<file path="src/rtl/monitor_fim_de_jogo.sv">
// End-of-game monitor for the battleship attack phase: counts shots, detects victory or defeat,
// and drives the LED-matrix columns with a blinking end-of-game animation.
module monitor_fim_de_jogo #(
   parameter int PISCA_TICKS = 4,
   parameter int MAX_TIROS   = 99
) (
   input  logic       clock,
   input  logic       reset,
   input  logic       enable,
   input  logic       tick,
   input  logic       confirmar,
   input  logic [6:0] mapa0,
   input  logic [6:0] mapa1,
   input  logic [6:0] mapa2,
   input  logic [6:0] mapa3,
   input  logic [6:0] mapa4,
   input  logic [6:0] acerto0,
   input  logic [6:0] acerto1,
   input  logic [6:0] acerto2,
   input  logic [6:0] acerto3,
   input  logic [6:0] acerto4,
   input  logic [2:0] vida,
   output logic [6:0] matriz0,
   output logic [6:0] matriz1,
   output logic [6:0] matriz2,
   output logic [6:0] matriz3,
   output logic [6:0] matriz4,
   output logic [1:0] estado,
   output logic [6:0] tiros,
   output logic       fim
);

   localparam int CNT_W = (PISCA_TICKS > 1) ? $clog2(PISCA_TICKS) : 1;
   localparam logic [CNT_W-1:0] CNT_ULTIMO = CNT_W'(PISCA_TICKS - 1);
   localparam logic [6:0] TIROS_MAX = 7'(MAX_TIROS);

   typedef enum logic [1:0] {
      OCIOSO  = 2'b00,
      JOGANDO = 2'b01,
      VITORIA = 2'b10,
      DERROTA = 2'b11
   } estado_t;

   estado_t          st, st_next;
   logic [CNT_W-1:0] cnt, cnt_next;
   logic             fase, fase_next;
   logic [6:0]       tiros_next;
   logic [34:0]      mapa_v, acerto_v, matriz_v, matriz_next;
   logic             vitoria, derrota;

   assign mapa_v   = {mapa4, mapa3, mapa2, mapa1, mapa0};
   assign acerto_v = {acerto4, acerto3, acerto2, acerto1, acerto0};

   // An empty map must never count as a win.
   assign vitoria = (|mapa_v) && ((mapa_v & ~acerto_v) == '0);
   assign derrota = (vida == 3'd0);

   always_comb begin
      st_next    = st;
      cnt_next   = cnt;
      fase_next  = fase;
      tiros_next = tiros;
      if (!enable) begin
         st_next = OCIOSO;
      end else begin
         unique case (st)
            OCIOSO: begin
               st_next    = JOGANDO;
               tiros_next = '0;
               cnt_next   = '0;
               fase_next  = 1'b0;
            end
            JOGANDO: begin
               cnt_next  = '0;
               fase_next = 1'b0;
               if (confirmar && (tiros < TIROS_MAX)) tiros_next = tiros + 7'd1;
               if (vitoria)      st_next = VITORIA;
               else if (derrota) st_next = DERROTA;
            end
            VITORIA, DERROTA: begin
               if (tick) begin
                  if (cnt == CNT_ULTIMO) begin
                     cnt_next  = '0;
                     fase_next = ~fase;
                  end else begin
                     cnt_next = cnt + CNT_W'(1);
                  end
               end
            end
            default: st_next = OCIOSO;
         endcase
      end

      // Display follows the state and phase being entered so outputs stay mutually consistent.
      unique case (st_next)
         OCIOSO:  matriz_next = '0;
         JOGANDO: matriz_next = acerto_v;
         VITORIA: matriz_next = fase_next ? '0 : mapa_v;
         DERROTA: matriz_next = fase_next ? acerto_v : (mapa_v | acerto_v);
         default: matriz_next = '0;
      endcase
   end

   always_ff @(posedge clock) begin
      if (reset) begin
         st       <= OCIOSO;
         cnt      <= '0;
         fase     <= 1'b0;
         tiros    <= '0;
         matriz_v <= '0;
         fim      <= 1'b0;
      end else begin
         st       <= st_next;
         cnt      <= cnt_next;
         fase     <= fase_next;
         tiros    <= tiros_next;
         matriz_v <= matriz_next;
         fim      <= (st_next == VITORIA) || (st_next == DERROTA);
      end
   end

   assign estado  = st;
   assign matriz0 = matriz_v[6:0];
   assign matriz1 = matriz_v[13:7];
   assign matriz2 = matriz_v[20:14];
   assign matriz3 = matriz_v[27:21];
   assign matriz4 = matriz_v[34:28];

endmodule

</file>
<file path="config.mk">
export PLATFORM = ihp-sg13g2
export DESIGN_NAME = monitor_fim_de_jogo
export DESIGN_NICKNAME = d
export VERILOG_FILES = /design/src/rtl/monitor_fim_de_jogo.sv
export SDC_FILE = /design/constraint.sdc
export NUM_CORES = 1
export LEC_CHECK = 0
export BUFFER_PORTS_ARGS = -buffer_cell sg13g2_buf_2
export CORE_MARGIN = 17
export CORE_UTILIZATION = 50
export CTS_BUF_LIST = sg13g2_buf_4 sg13g2_buf_8 sg13g2_buf_16
export DETAILED_ROUTE_END_ITERATION = 10
export MAX_ROUTING_LAYER = Metal4
export PLACE_DENSITY_LB_ADDON = 0.25
export SLEW_MARGIN = 10
export SYNTH_ARGS = -nofsm -noshare
export SYNTH_HDL_FRONTEND = slang
export SYNTH_SLANG_ARGS = --single-unit
export TNS_END_PERCENT = 10
</file>
<file path="constraint.sdc">
create_clock -name clock -period 4.1 [get_ports clock]
set_input_delay 0.82 -clock clock [delete_from_list [all_inputs] [get_ports clock]]
set_output_delay 0.82 -clock clock [all_outputs]
set_load 0.02 [all_outputs]
</file>
# == After elaboration in Yosys (flattened, before gate mapping) ==
# Cells that the tools add are included.
# totals
register_bits,48
output_inout_bits,45
# op_classes
add_sub_neg,2
magnitude_cmp,1
n_eq_ne,9
mux,16
bitwise,4
n_reduce_logical,13
# op_table
cell,count
$pmux W35 S4,1
$mux W35,2
$and A35 B35 Y35,1
$logic_not A35 Y1,1
$not A35 Y35,1
$or A35 B35 Y35,1
$reduce_or A35 Y1,1
$pmux W7 S2,1
$eq A2 B2 Y1 const B,5
$mux W2,5
$pmux W2 S2,2
$add A7 B1 Y7 const B,1
$lt A7 B7 Y1 const B,1
$mux W7,1
$eq A2 B1 Y1 const B,2
$logic_not A2 Y1,2
$ne A2 B2 Y1 const B,2
$reduce_or A2 Y1,2
$logic_not A3 Y1,1
$mux W1,3
$reduce_and A3 Y1,1
$add A2 B1 Y2 const B,1
$logic_and A1 B1 Y1,2
$pmux W1 S2,1
4 further kinds,4

# == Logic depth before layout (Yosys ltp) ==
# Gate-level depths: netlist of the first run.
# logic_depth
word_depth,9
depth_mapped,8

# == Worst setup path after synthesis of the first run ==
# Ideal clock, no wire load.
# synth_timing
kind,input-to-reg
startpoint,input mapa3[2]
endpoint,register matriz_v[0]
t_arrival_ns,1.844
required_ns,3.984
slack_ns,2.139
cell_stages,8
path_cell_list,nor2b_1 -> nor4_1 -> nand4_1 -> or4_1 -> a221oi_1 -> buf_2 -> buf_8 -> a21o_1
# synth_via
elab_chain_cells,8
# synth_lines
element,line_no,rtl
start: declaration,15,"input logic [6:0] mapa3,"
$and A35 B35 Y35,55,assign vitoria = (|mapa_v) && ((mapa_v & ~acerto_v) == '0);
$logic_not A35 Y1,55,
$logic_and A1 B1 Y1 *,55,
$mux W2 *,77,if (vitoria) st_next = VITORIA;
$pmux W2 S2 *,66,unique case (st)
$mux W2 *,63,if (!enable) begin
$eq A2 B2 Y1 (tied with other cells),95,unique case (st_next)
$pmux W35 S4 *,95,
end signal: assignment,117,matriz_v <= matriz_next;
end: declaration,48,"logic [34:0] mapa_v, acerto_v, matriz_v, matriz_next;"
# Mark *: on every way between the ends. The rest lies on a longest branch, timed or not.
# A chain may end at the register's enable or synchronous reset.

# == Worst setup path in the final report of the first run ==
# layout_timing
startpoint,input mapa2[4]
endpoint,register matriz_v[28]
# layout_via
elab_chain_cells,8
# layout_lines
element,line_no,rtl
start: declaration,14,"input logic [6:0] mapa2,"
$and A35 B35 Y35,55,
$logic_not A35 Y1,55,
$logic_and A1 B1 Y1 *,55,
$mux W2 *,77,
$pmux W2 S2 *,66,
$mux W2 *,63,
$eq A2 B2 Y1 (tied with other cells),95,
$pmux W35 S4 *,95,
# Marks and branches as above.

==> metrics, run 1 <==
result of the run=finished clean; count of final max-slew check failures=0; Fin Setup TNS=0 ns; clock sink count=47; CTS tree=done; required arrival time at the worst endpoint=4.21 ns; fill cell count=438; setup violation total in the final timing report=0; routed wire length=11260 µm; sum of routed wire segments on Metal2=6027 µm; final worst path period need=2.453 ns; count of cell types in the netlist=25; Initial Util=0.5243; max capacitance violation total=0; top achievable clock speed=407.7 MHz; net count of the finished layout=515; main area contributors after synthesis=dfrbpq_1, a21o_1, and3_1, nor2b_1, nor4_1; number of synthesized register bits=47; count of buffers from port buffering=122; reg-to-reg critical path startpoint=fim$_SDFF_PP0_; slew at the pin with the worst max-slew slack=0.4326 ns; GPL Wtd Cong=0.6812; growth of design area from synthesis to finish=34.53%; die area=16600 µm²; total power divided by cell area=151.3 nW/µm²; end-of-flow core utilization=0.7054; RSZ-0062 raised after global routing=no; clock buffer count from CTS=9; capture point of the critical path=matriz_v[28]$_SDFF_PP0_; worst slew margin relative to its limit=0.8275; launching element type of the critical path=input pin; Placeable Area=8578 µm²; top fanout value on the critical path=8; die height=128.8 µm; Logic pwr share=0.108; switching pwr=0.1501 mW; detail-routed net length per standard cell=25.83 µm; DR vias/cell=5.427; sequential fraction of the synthesis area=0.5119; ratio of cells with drive above 1 in the final layout=0.3028; floorplan row count=24; clock share of power=0.194; post-route clock period utilization=0.5983; DRC violation count after routing=0; routed via count=2366; Reg power frac=0.698; internal cell power=0.7653 mW; synthesized area divided by synthesized cell count=17.71 µm²; detailed router's first-iteration violation count=158; number of buffers inserted to repair setup after CTS=0; maximum level of the CTS H-tree=3; switching power as a share of total power=0.1639; leakage power figure=187.0 nW; DR pass1 iterations=4; internal reg-to-reg setup slack=2.05 ns; DP Wirelength=9584 µm; Root Driver=buf_4; Metal3 WL post-DR=4803 µm; vias in the first global route=2547; CTS clk-pin slew, worst paths=0.05 ns; number of buffers on the longest clock path=2; gate count of the mapped netlist=254; first-pass GRT wire length=16780 µm; number of antenna violations at the first check in global routing=0; Critical Path AT=2.56 ns; warning count from the yosys run=1; total length of routed Metal4 wires=430 µm; dominant cell type by area after synthesis=dfrbpq_1; insertion delay to the later sink of the worst-skew pair=0.23 ns; Fin Clk Skew=0.004836 ns; hold violation total from the final report=0; number of antenna cells inserted=0; area of the mapped netlist=4498 µm²; kind of end point of the critical path=register; Tot GR Track Use=0.1290; pin count of the biggest net entering global routing=9; kind of critical path=input pin to register; die outline width=128.8 µm; Worst Setup SP=mapa2[4]; io pins=123; number of nets still failing antenna checks after routing=0; number of buffers inserted by hold repair at cts=0; maximum VDD drop=2.155 mV; Hold Path Class=register to register; max-fanout violation count=0; remaining global-route overflow=0; Post-CTS Resized=0; highest metal layer with signal wires=Metal4; Critical R2R Capture=matriz_v[28]$_SDFF_PP0_; depth of the most critical reg-to-reg path=8; post-synth top area share=0.5119; tap cell instance count=0
power groups by stage:
stage / Sequential, mW / Clock (mW) / Combinational [mW]
after CTS: 0.639 / 0.182 / 0.0978
after global routing: 0.639 / 0.197 / 0.108
after detailed placement: 0.647 / 0 / 0.0972
final: 0.639 / 0.178 / 0.0985
after floorplan: 0.656 / 0 / 0.0359
after global placement: 0.647 / 0 / 0.0958
layer usage:
layer / global-route usage / vias up
Metal5: - / -
Metal3: 0.1410 / 67
Metal2: 0.2373 / 1043
Metal1: - / 1256
Metal4: 0.004884 / 0
cell usage in the layout (no fill, tap or decap), drive strengths merged:
master / synthesis / final
a21o: 36 / 36
a21oi: 6 / 6
a221oi: 1 / 1
a22oi: 4 / 4
and2: 3 / 3
and3: 36 / 36
buf: 12 / 147
dfrbpq: 47 / 47
inv: 10 / 11
nand2: 10 / 10
nand2b: 3 / 3
nand3: 4 / 4
nand4: 3 / 3
nor2: 10 / 10
nor2b: 33 / 33
nor3: 5 / 5
nor4: 18 / 18
o21ai: 5 / 5
or4: 2 / 2
tiehi: 1 / 47
xnor2: 2 / 2
xor2: 3 / 3
logic make-up (layout without fill, tap and decap cells):
group / after synthesis / count (layout) / synth area share
AND/OR/NAND/NOR: 127 / 127 / 0.2904
buffers and inverters: 22 / 158 / 0.04316
XOR/XNOR: 5 / 5 / 0.01614
AO/OA/AOI/OAI: 52 / 52 / 0.1367
flip-flops: 47 / 47 / 0.5119
other: 1 / 47 / 0.001614
worst min-delay path by stage:
stage                     endpoint  slack [ns]           startpoint  cells after the start
2_1_floorplan  cnt[0]$_SDFFE_PP0P_        0.29  cnt[0]$_SDFFE_PP0P_                      2
3_3_place_gp   cnt[0]$_SDFFE_PP0P_        0.31  cnt[0]$_SDFFE_PP0P_                      2
3_5_place_dp   cnt[0]$_SDFFE_PP0P_        0.31  cnt[0]$_SDFFE_PP0P_                      2
4_1_cts        cnt[0]$_SDFFE_PP0P_        0.32  cnt[0]$_SDFFE_PP0P_                      2
5_1_grt        cnt[0]$_SDFFE_PP0P_        0.35  cnt[0]$_SDFFE_PP0P_                      2
6_report       cnt[0]$_SDFFE_PP0P_        0.32  cnt[0]$_SDFFE_PP0P_                      2
area by class of cell:
type / instances / area, µm² / area share
clock buffer: 9 / 130.6 / 0.02159
clock inverter: 1 / 5.443 / 0.0008996
inverter: 10 / 54.43 / 0.008996
multi-input combinational: 184 / 1994 / 0.3295
sequential: 47 / 2302 / 0.3805
tie: 47 / 341.1 / 0.05637
timing repair buffer: 138 / 1223 / 0.2021
through the flow:
| step | std cells | total power, mW | setup slack (ns) | hold WS [ns] | cell area (µm²) |
|---|---|---|---|---|---|
| finish | 436 | 0.9156 | 1.647 | 0.3226 | 6051 |
| global placement | 426 | 0.7425 | 1.483 | 0.3123 | 5915 |
| floorplan | 300 | 0.6916 | 2.139 | 0.2916 | 4832 |
| detailed placement | 426 | 0.7442 | 1.428 | 0.3116 | 5915 |
| CTS | 436 | 0.9189 | 1.642 | 0.3243 | 6051 |
| global route | 436 | 0.9439 | 1.469 | 0.3538 | 6051 |
registers in the layout, summed over array words and instances (netlist names):
signal / cells
matriz_v: 35
tiros: 7
cnt: 2
estado: 1
fase: 1
fim: 1
Yosys cell counts:
cell	number
a21o_1	36
a21oi_1	6
a221oi_1	1
a22oi_1	4
and2_1	3
and3_1	36
buf_1	7
buf_2	2
buf_8	3
dfrbpq_1	47
inv_1	10
nand2_1	10
nand2b_1	3
nand3_1	4
nand4_1	3
nor2_1	10
nor2b_1	33
nor3_1	5
nor4_1	17
nor4_2	1
o21ai_1	5
or4_1	2
tiehi	1
xnor2_1	2
xor2_1	3
worst max-delay path, cell delays in order:
cell and delay, ns:
buf_2 0.07, nor2b_1 0.07, nor4_1 0.19, nand4_1 0.16, or4_1 0.25, a221oi_1 0.41
buf_1 0.24, buf_1 0.20, a21o_1 0.15
No activity file was read; power rests on OpenSTA's default activity.
==> run 2, diff against run 1 <==
Settings changed: CORE_UTILIZATION 50 to 49.
Clock period 4.1 ns to 2.44 ns, I/O delays scaled along.
==> run 2 against run 1 <==
Compared with the run above: non-clock buffer count grew 2; clock skew rose by 0.00064 ns; via count down 2.9%; sequential cell count is the same; register-to-register slack worse by 1.3 ns; critical path depth is 1 lower; power is 68% higher; wire length shrank 1.1%; sequential power up 67%; sequential share of layout area down 0.16 points; largest cell class unchanged; highest routed layer unchanged.
==> metrics, run 2 (same netlist as run 1, synthesis figures left out) <==
result of the run=finished clean; Critical Path AT=2.03 ns (-0.53 ns); leakage power figure=193.2 nW (+3.3%); maximum level of the CTS H-tree=3 (unchanged); worst min-delay path endpoint=cnt[0]$_SDFFE_PP0P_; switching power as a share of total power=0.1640 (about the same); total power=1.539 mW (+68%); detailed router's first-iteration violation count=149 (-5.7%); depth of the most critical reg-to-reg path=7 (-1); Hold Crit Start=cnt[0]$_SDFFE_PP0P_; top achievable clock speed=519.4 MHz; Root Driver=buf_4; top fanout value on the critical path=8 (unchanged); Post-CTS Resized=0 (unchanged); slowest stage cell on the critical path=a221oi_1; Min Hold Slack=0.3149 ns (-0.007699 ns); Logic pwr share=0.108 (about the same); CTS clk-pin slew, worst paths=0.04 ns (about the same); CP bufs+invs=2 (-1); launching element type of the critical path=input pin; routed wire length=11140 µm (-1.1%); vias in the first global route=2459 (-3.5%); max capacitance violation total=0 (unchanged); Reg with most FFs=matriz_v; switching pwr=0.2523 mW (+68%); Reg power frac=0.698 (about the same); die area=16850 µm² (+1.5%); Placeable Area=8666 µm² (+1.0%); internal cell power=1.286 mW (+68%); Initial Util=0.5191 (-0.005270); die height=129.8 µm (+0.75%); end-of-flow core utilization=0.7012 (-0.004158); tap cell instance count=0 (unchanged); number of antenna cells inserted=0 (unchanged); GPL Wtd Cong=0.7539 (+11%); number of buffers inserted to repair setup after CTS=0 (unchanged); DP Wirelength=9500 µm (-0.87%); cells along the critical path=buf_2 -> nor2b_1 -> nor4_1 -> nand4_1 -> or4_1 -> a221oi_1 -> buf_2 -> a21o_1; number of buffers on the longest clock path=2 (unchanged); total power divided by cell area=253.2 nW/µm² (+67%); net count of the finished layout=517 (+0.39%); commonest cells after routing, fill and taps aside=buf_2, dfrbpq_1, tiehi; growth of design area from synthesis to finish=35.09%; Max stage delay on crit path=0.39 ns (-0.02 ns); RSZ-0062 raised after global routing=no; max FFs per register=35 (unchanged); largest registers=matriz_v x35, tiros x7, cnt x2; post-route clock period utilization=0.7890; maximum VDD drop=2.633 mV (+22%); remaining global-route overflow=0 (unchanged); clock share of power=0.195 (about the same); worst slack after detailed placement=0.3182 ns (-1.110 ns); Top cell by count, worst path=buf_2; ratio of cells with drive above 1 in the final layout=0.3082 (+0.005467); Tot GR Track Use=0.1264 (-0.002541); number of antenna violations at the first check in global routing=0 (unchanged); DRC violation count after routing=0 (unchanged); pin count of the biggest net entering global routing=9 (unchanged); number of buffers inserted by hold repair at cts=0 (unchanged); reg-to-reg critical path startpoint=fim$_SDFF_PP0_; number of nets still failing antenna checks after routing=0 (unchanged); insertion delay to the later sink of the worst-skew pair=0.23 ns (about the same); die outline width=129.8 µm (+0.75%); detail-routed net length per standard cell=25.44 µm (-1.5%); Critical R2R Capture=matriz_v[20]$_SDFF_PP0_; clock buffer count from CTS=9 (unchanged); DR vias/cell=5.247 (-3.3%); commonest non-fill, non-tap cell in the layout=buf_2; Fin Setup TNS=0 ns (unchanged); Fin Clk Skew=0.005476 ns (+0.0006399 ns); Worst path top cell family by delay=simple AND/OR/NAND/NOR gates; required arrival time at the worst endpoint=2.54 ns (-1.67 ns); worst slew margin relative to its limit=0.8313 (+0.003815); io pins=123 (unchanged); hold violation total from the final report=0 (unchanged); internal reg-to-reg setup slack=0.70 ns (-1.35 ns); setup violation total in the final timing report=0 (unchanged); clock sink count=47 (unchanged); count of final max-slew check failures=0 (unchanged); kind of end point of the critical path=register; slew at the pin with the worst max-slew slack=0.4230 ns (-0.009567 ns); routed via count=2298 (-2.9%); Hold Path Class=register to register; CTS tree=done; final worst path period need=1.925 ns; final worst slack=0.5148 ns (-1.132 ns); first-pass GRT wire length=16920 µm (+0.82%); count of buffers from port buffering=122 (unchanged); kind of critical path=input pin to register; floorplan row count=24 (unchanged); max-fanout violation count=0 (unchanged); DR pass1 iterations=4 (unchanged); number of cells on the worst hold path=2 (unchanged)
==> run 2: per-stage QoR <==
stage | instances | instance area, µm²
after floorplan | 300 | 4832
after global placement | 428 | 5940
after detailed placement | 428 | 5940
after CTS | 438 | 6076
after global routing | 438 | 6076
final | 438 | 6076
==> run 2: layout make-up <==
type,instances,area (µm²)
fillers,439,2589
flip-flops and latches,47,2302
multi-input cells,184,1994
repair buffers,140,1248
tie cells,47,341.1
clock buffers,9,130.6
inverters,10,54.43
clock inverters,1,5.443
==> run 2: how the worst max path moves through the flow <==
stage / to / depth (start not counted) / slack [ns] / startpoint
global placement: matriz_v[5]$_SDFF_PP0_ / 10 / 0.32 / mapa2[4]
floorplan: matriz_v[0]$_SDFF_PP0_ / 8 / 0.81 / mapa3[2]
detailed placement: matriz_v[20]$_SDFF_PP0_ / 8 / 0.32 / mapa3[2]
global route: matriz_v[20]$_SDFF_PP0_ / 10 / 0.36 / mapa2[4]
finish: matriz_v[20]$_SDFF_PP0_ / 8 / 0.51 / mapa3[2]
CTS: matriz_v[20]$_SDFF_PP0_ / 8 / 0.55 / mapa3[2]
==> run 2: metal layers <==
| metal | GRT usage | up-vias | wire length, µm |
|---|---|---|---|
| Metal2 | 0.2335 | 988 | 5992 |
| Metal4 | 0 | 0 | 229 |
| Metal1 | - | 1257 | - |
| Metal5 | - | - | 0 |
| Metal3 | 0.1409 | 53 | 4919 |
==> run 2: power by group through the flow <==
stage / Sequential (mW) / Clock (mW) / Combinational (mW)
floorplan: 1.10 / 0 / 0.0604
global placement: 1.09 / 0 / 0.161
detailed placement: 1.09 / 0 / 0.163
CTS: 1.07 / 0.310 / 0.164
global route: 1.07 / 0.338 / 0.181
finish: 1.07 / 0.299 / 0.166
==> run 2: worst reg2reg max path: stages, from the launching register on <==
cell,delay (ns)
dfrbpq_1,0.21
nand2b_1,0.15
nor4_2,0.15
nand4_1,0.15
or4_1,0.20
a221oi_1,0.39
buf_2,0.23
a21o_1,0.14
==> run 3, diff against run 2 <==
Settings changed: CORE_UTILIZATION 49 to 44.
Clock period 2.44 ns to 1.6 ns, I/O delays scaled along.
==> run 3 against run 2 <==
Compared with the run above: sequential cell count did not move; clock skew fell by 0.0010 ns; power rose by 55%; critical endpoint is now matriz_v[27]$_SDFF_PP0_; clock power rose by 54%; largest cell class unchanged; highest routed layer unchanged.
==> metrics, run 3 (same netlist as run 1, synthesis figures left out) <==
commonest non-fill, non-tap cell in the layout=buf_2; launching element type of the critical path=input pin; count of final max-slew check failures=0 (unchanged); ratio of cells with drive above 1 in the final layout=0.3069 (-0.001309); max FFs per register=35 (unchanged); clock share of power=0.193 (-0.002); RSZ-0062 raised after global routing=no; max-fanout violation count=0 (unchanged); kind of critical path=input pin to register; fill cell count=524 (+19%); insertion delay to the later sink of the worst-skew pair=0.22 ns (about the same); Initial Util=0.4540 (-0.06502); largest registers=matriz_v x35, tiros x7, cnt x2; total power=2.379 mW (+55%); Placeable Area=9907 µm² (+14%); Logic pwr share=0.118 (+0.010); number of nets still failing antenna checks after routing=0 (unchanged); die outline width=135.1 µm (+4.1%); final worst path period need=1.492 ns; GPL Wtd Cong=0.6938 (-8.0%); Hold Path Class=input pin to register; die height=135.1 µm (+4.1%); remaining global-route overflow=0 (unchanged); CTS tree=done; io pins=123 (unchanged); clock sink count=47 (unchanged); Tot GR Track Use=0.1237 (-0.002727); number of buffers inserted by hold repair at cts=0 (unchanged); area used by multi-input combinational logic=2032 µm² (+1.9%); net count of the finished layout=571 (+10%); leakage power figure=241.0 nW (+25%); tap cell instance count=0 (unchanged); Fin Clk Skew=0.004470 ns (-0.001006 ns); routed wire length=11690 µm (+4.9%); Reg with most FFs=matriz_v; number of antenna violations at the first check in global routing=0 (unchanged); number of buffers on the longest clock path=2 (unchanged); count of buffers from port buffering=122 (unchanged); internal cell power=1.980 mW (+54%); worst slew margin relative to its limit=0.9232 (+0.09190); DRC violation count after routing=0 (unchanged); top achievable clock speed=670.4 MHz; end-of-flow core utilization=0.6676 (-0.03363); number of antenna cells inserted=0 (unchanged); vias in the first global route=2722 (+11%); DP Wirelength=9977 µm (+5.0%); pin count of the biggest net entering global routing=9 (unchanged); max capacitance violation total=0 (unchanged); growth of design area from synthesis to finish=47.04%; maximum level of the CTS H-tree=3 (unchanged); kind of end point of the critical path=register; switching pwr=0.3984 mW (+58%); detailed router's first-iteration violation count=136 (-8.7%); setup violation total in the final timing report=0 (unchanged); clock buffer count from CTS=9 (unchanged); CTS clk-pin slew, worst paths=0.05 ns (about the same); switching power as a share of total power=0.1675 (+0.003482); routed via count=2497 (+8.7%); commonest cells after routing, fill and taps aside=buf_2, buf_1, dfrbpq_1, tiehi; die area=18250 µm² (+8.3%); maximum VDD drop=6.165 mV (+130%); detail-routed net length per standard cell=23.76 µm (-6.6%); result of the run=finished clean; top fanout value on the critical path=8 (unchanged); total power divided by cell area=359.7 nW/µm² (+42%); Root Driver=buf_4; Storage cell area=2302 µm² (unchanged); required arrival time at the worst endpoint=1.71 ns (-0.83 ns); hold violation total from the final report=0 (unchanged); first-pass GRT wire length=17970 µm (+6.2%); DR pass1 iterations=5 (+1); floorplan row count=26 (+8.3%); DR vias/cell=5.075 (-3.3%); Critical Path AT=1.60 ns (-0.43 ns); Reg power frac=0.688 (-0.010); slew at the pin with the worst max-slew slack=0.1926 ns (-0.2304 ns); post-route clock period utilization=0.9323
==> run 3: changes by cell type in the layout (fill, tap and decap cells not counted) <==
cell,change
nor4_2,+3
buf_1,+42
nand2b_1,-1
nor4_1,-3
buf_8,+4
nand2b_2,+1
buf_2,+3
buf_4,+5
==> run 3: what timing repair did <==
item                                    in CTS  in global routing
endpoints found under the setup margin       1                 33
resized for setup                            0                  4
cloned                                       0                  0
pin swaps                                    1                  1
setup buffers                                1                  1
hold endpoints to repair                     0                  0
==> run 3: through the flow <==
stage,std cells,area [µm²],setup TNS [ns],setup WS [ns],hold WS (ns)
after floorplan,300,4832,0,0.1395,0.2916
after global placement,480,6425,-5.241,-0.1660,0.3093
after detailed placement,480,6425,-7.122,-0.2316,0.3239
after CTS,491,6568,0,0.03404,0.2591
after global routing,492,6613,0,0.004993,0.2584
final,492,6613,0,0.1083,0.2676
==> run 3: final timing paths <==
check	from	endpoint	slack [ns]	cells after the start
worst max-delay path	mapa3[4]	matriz_v[27]$_SDFF_PP0_	0.11	12
worst min-delay path	reset	cnt[0]$_SDFFE_PP0P_	0.27	2
worst max register to register	fim$_SDFF_PP0_	matriz_v[19]$_SDFF_PP0_	0.12	8
worst min register to register	cnt[0]$_SDFFE_PP0P_	cnt[0]$_SDFFE_PP0P_	0.34	2
==> run 3: per-layer routing <==
metal   global-route usage  wire length, µm
Metal5                   -                0
Metal4            0.005650              405
Metal3              0.1354             4921
Metal2              0.2265             6363
==> run 3: critical path: stages <==
cell	delay [ns]
buf_2	0.06
buf_1	0.07
nor4_2	0.15
buf_2	0.11
nand4_1	0.10
nor3_1	0.14
or4_1	0.14
buf_1	0.10
buf_2	0.11
buf_8	0.09
and3_1	0.12
a21o_1	0.08
==> run 3: power by group through the flow <==
stage | logic (mW) | clock network, mW | registers, mW
final | 0.281 | 0.460 | 1.64
after global routing | 0.310 | 0.522 | 1.64
after CTS | 0.277 | 0.477 | 1.64
after detailed placement | 0.276 | 0 | 1.66
after global placement | 0.271 | 0 | 1.66
after floorplan | 0.0921 | 0 | 1.68
==> run 3: area by class of cell <==
| class | count | share of cell area |
|---|---|---|
| Multi-Input combinational cell | 184 | 0.3073 |
| Timing Repair Buffer | 194 | 0.2642 |
| Clock buffer | 9 | 0.01975 |
| Sequential cell | 47 | 0.3481 |
| Clock inverter | 1 | 0.0008230 |
| Tie cell | 47 | 0.05158 |
| Inverter | 10 | 0.008230 |
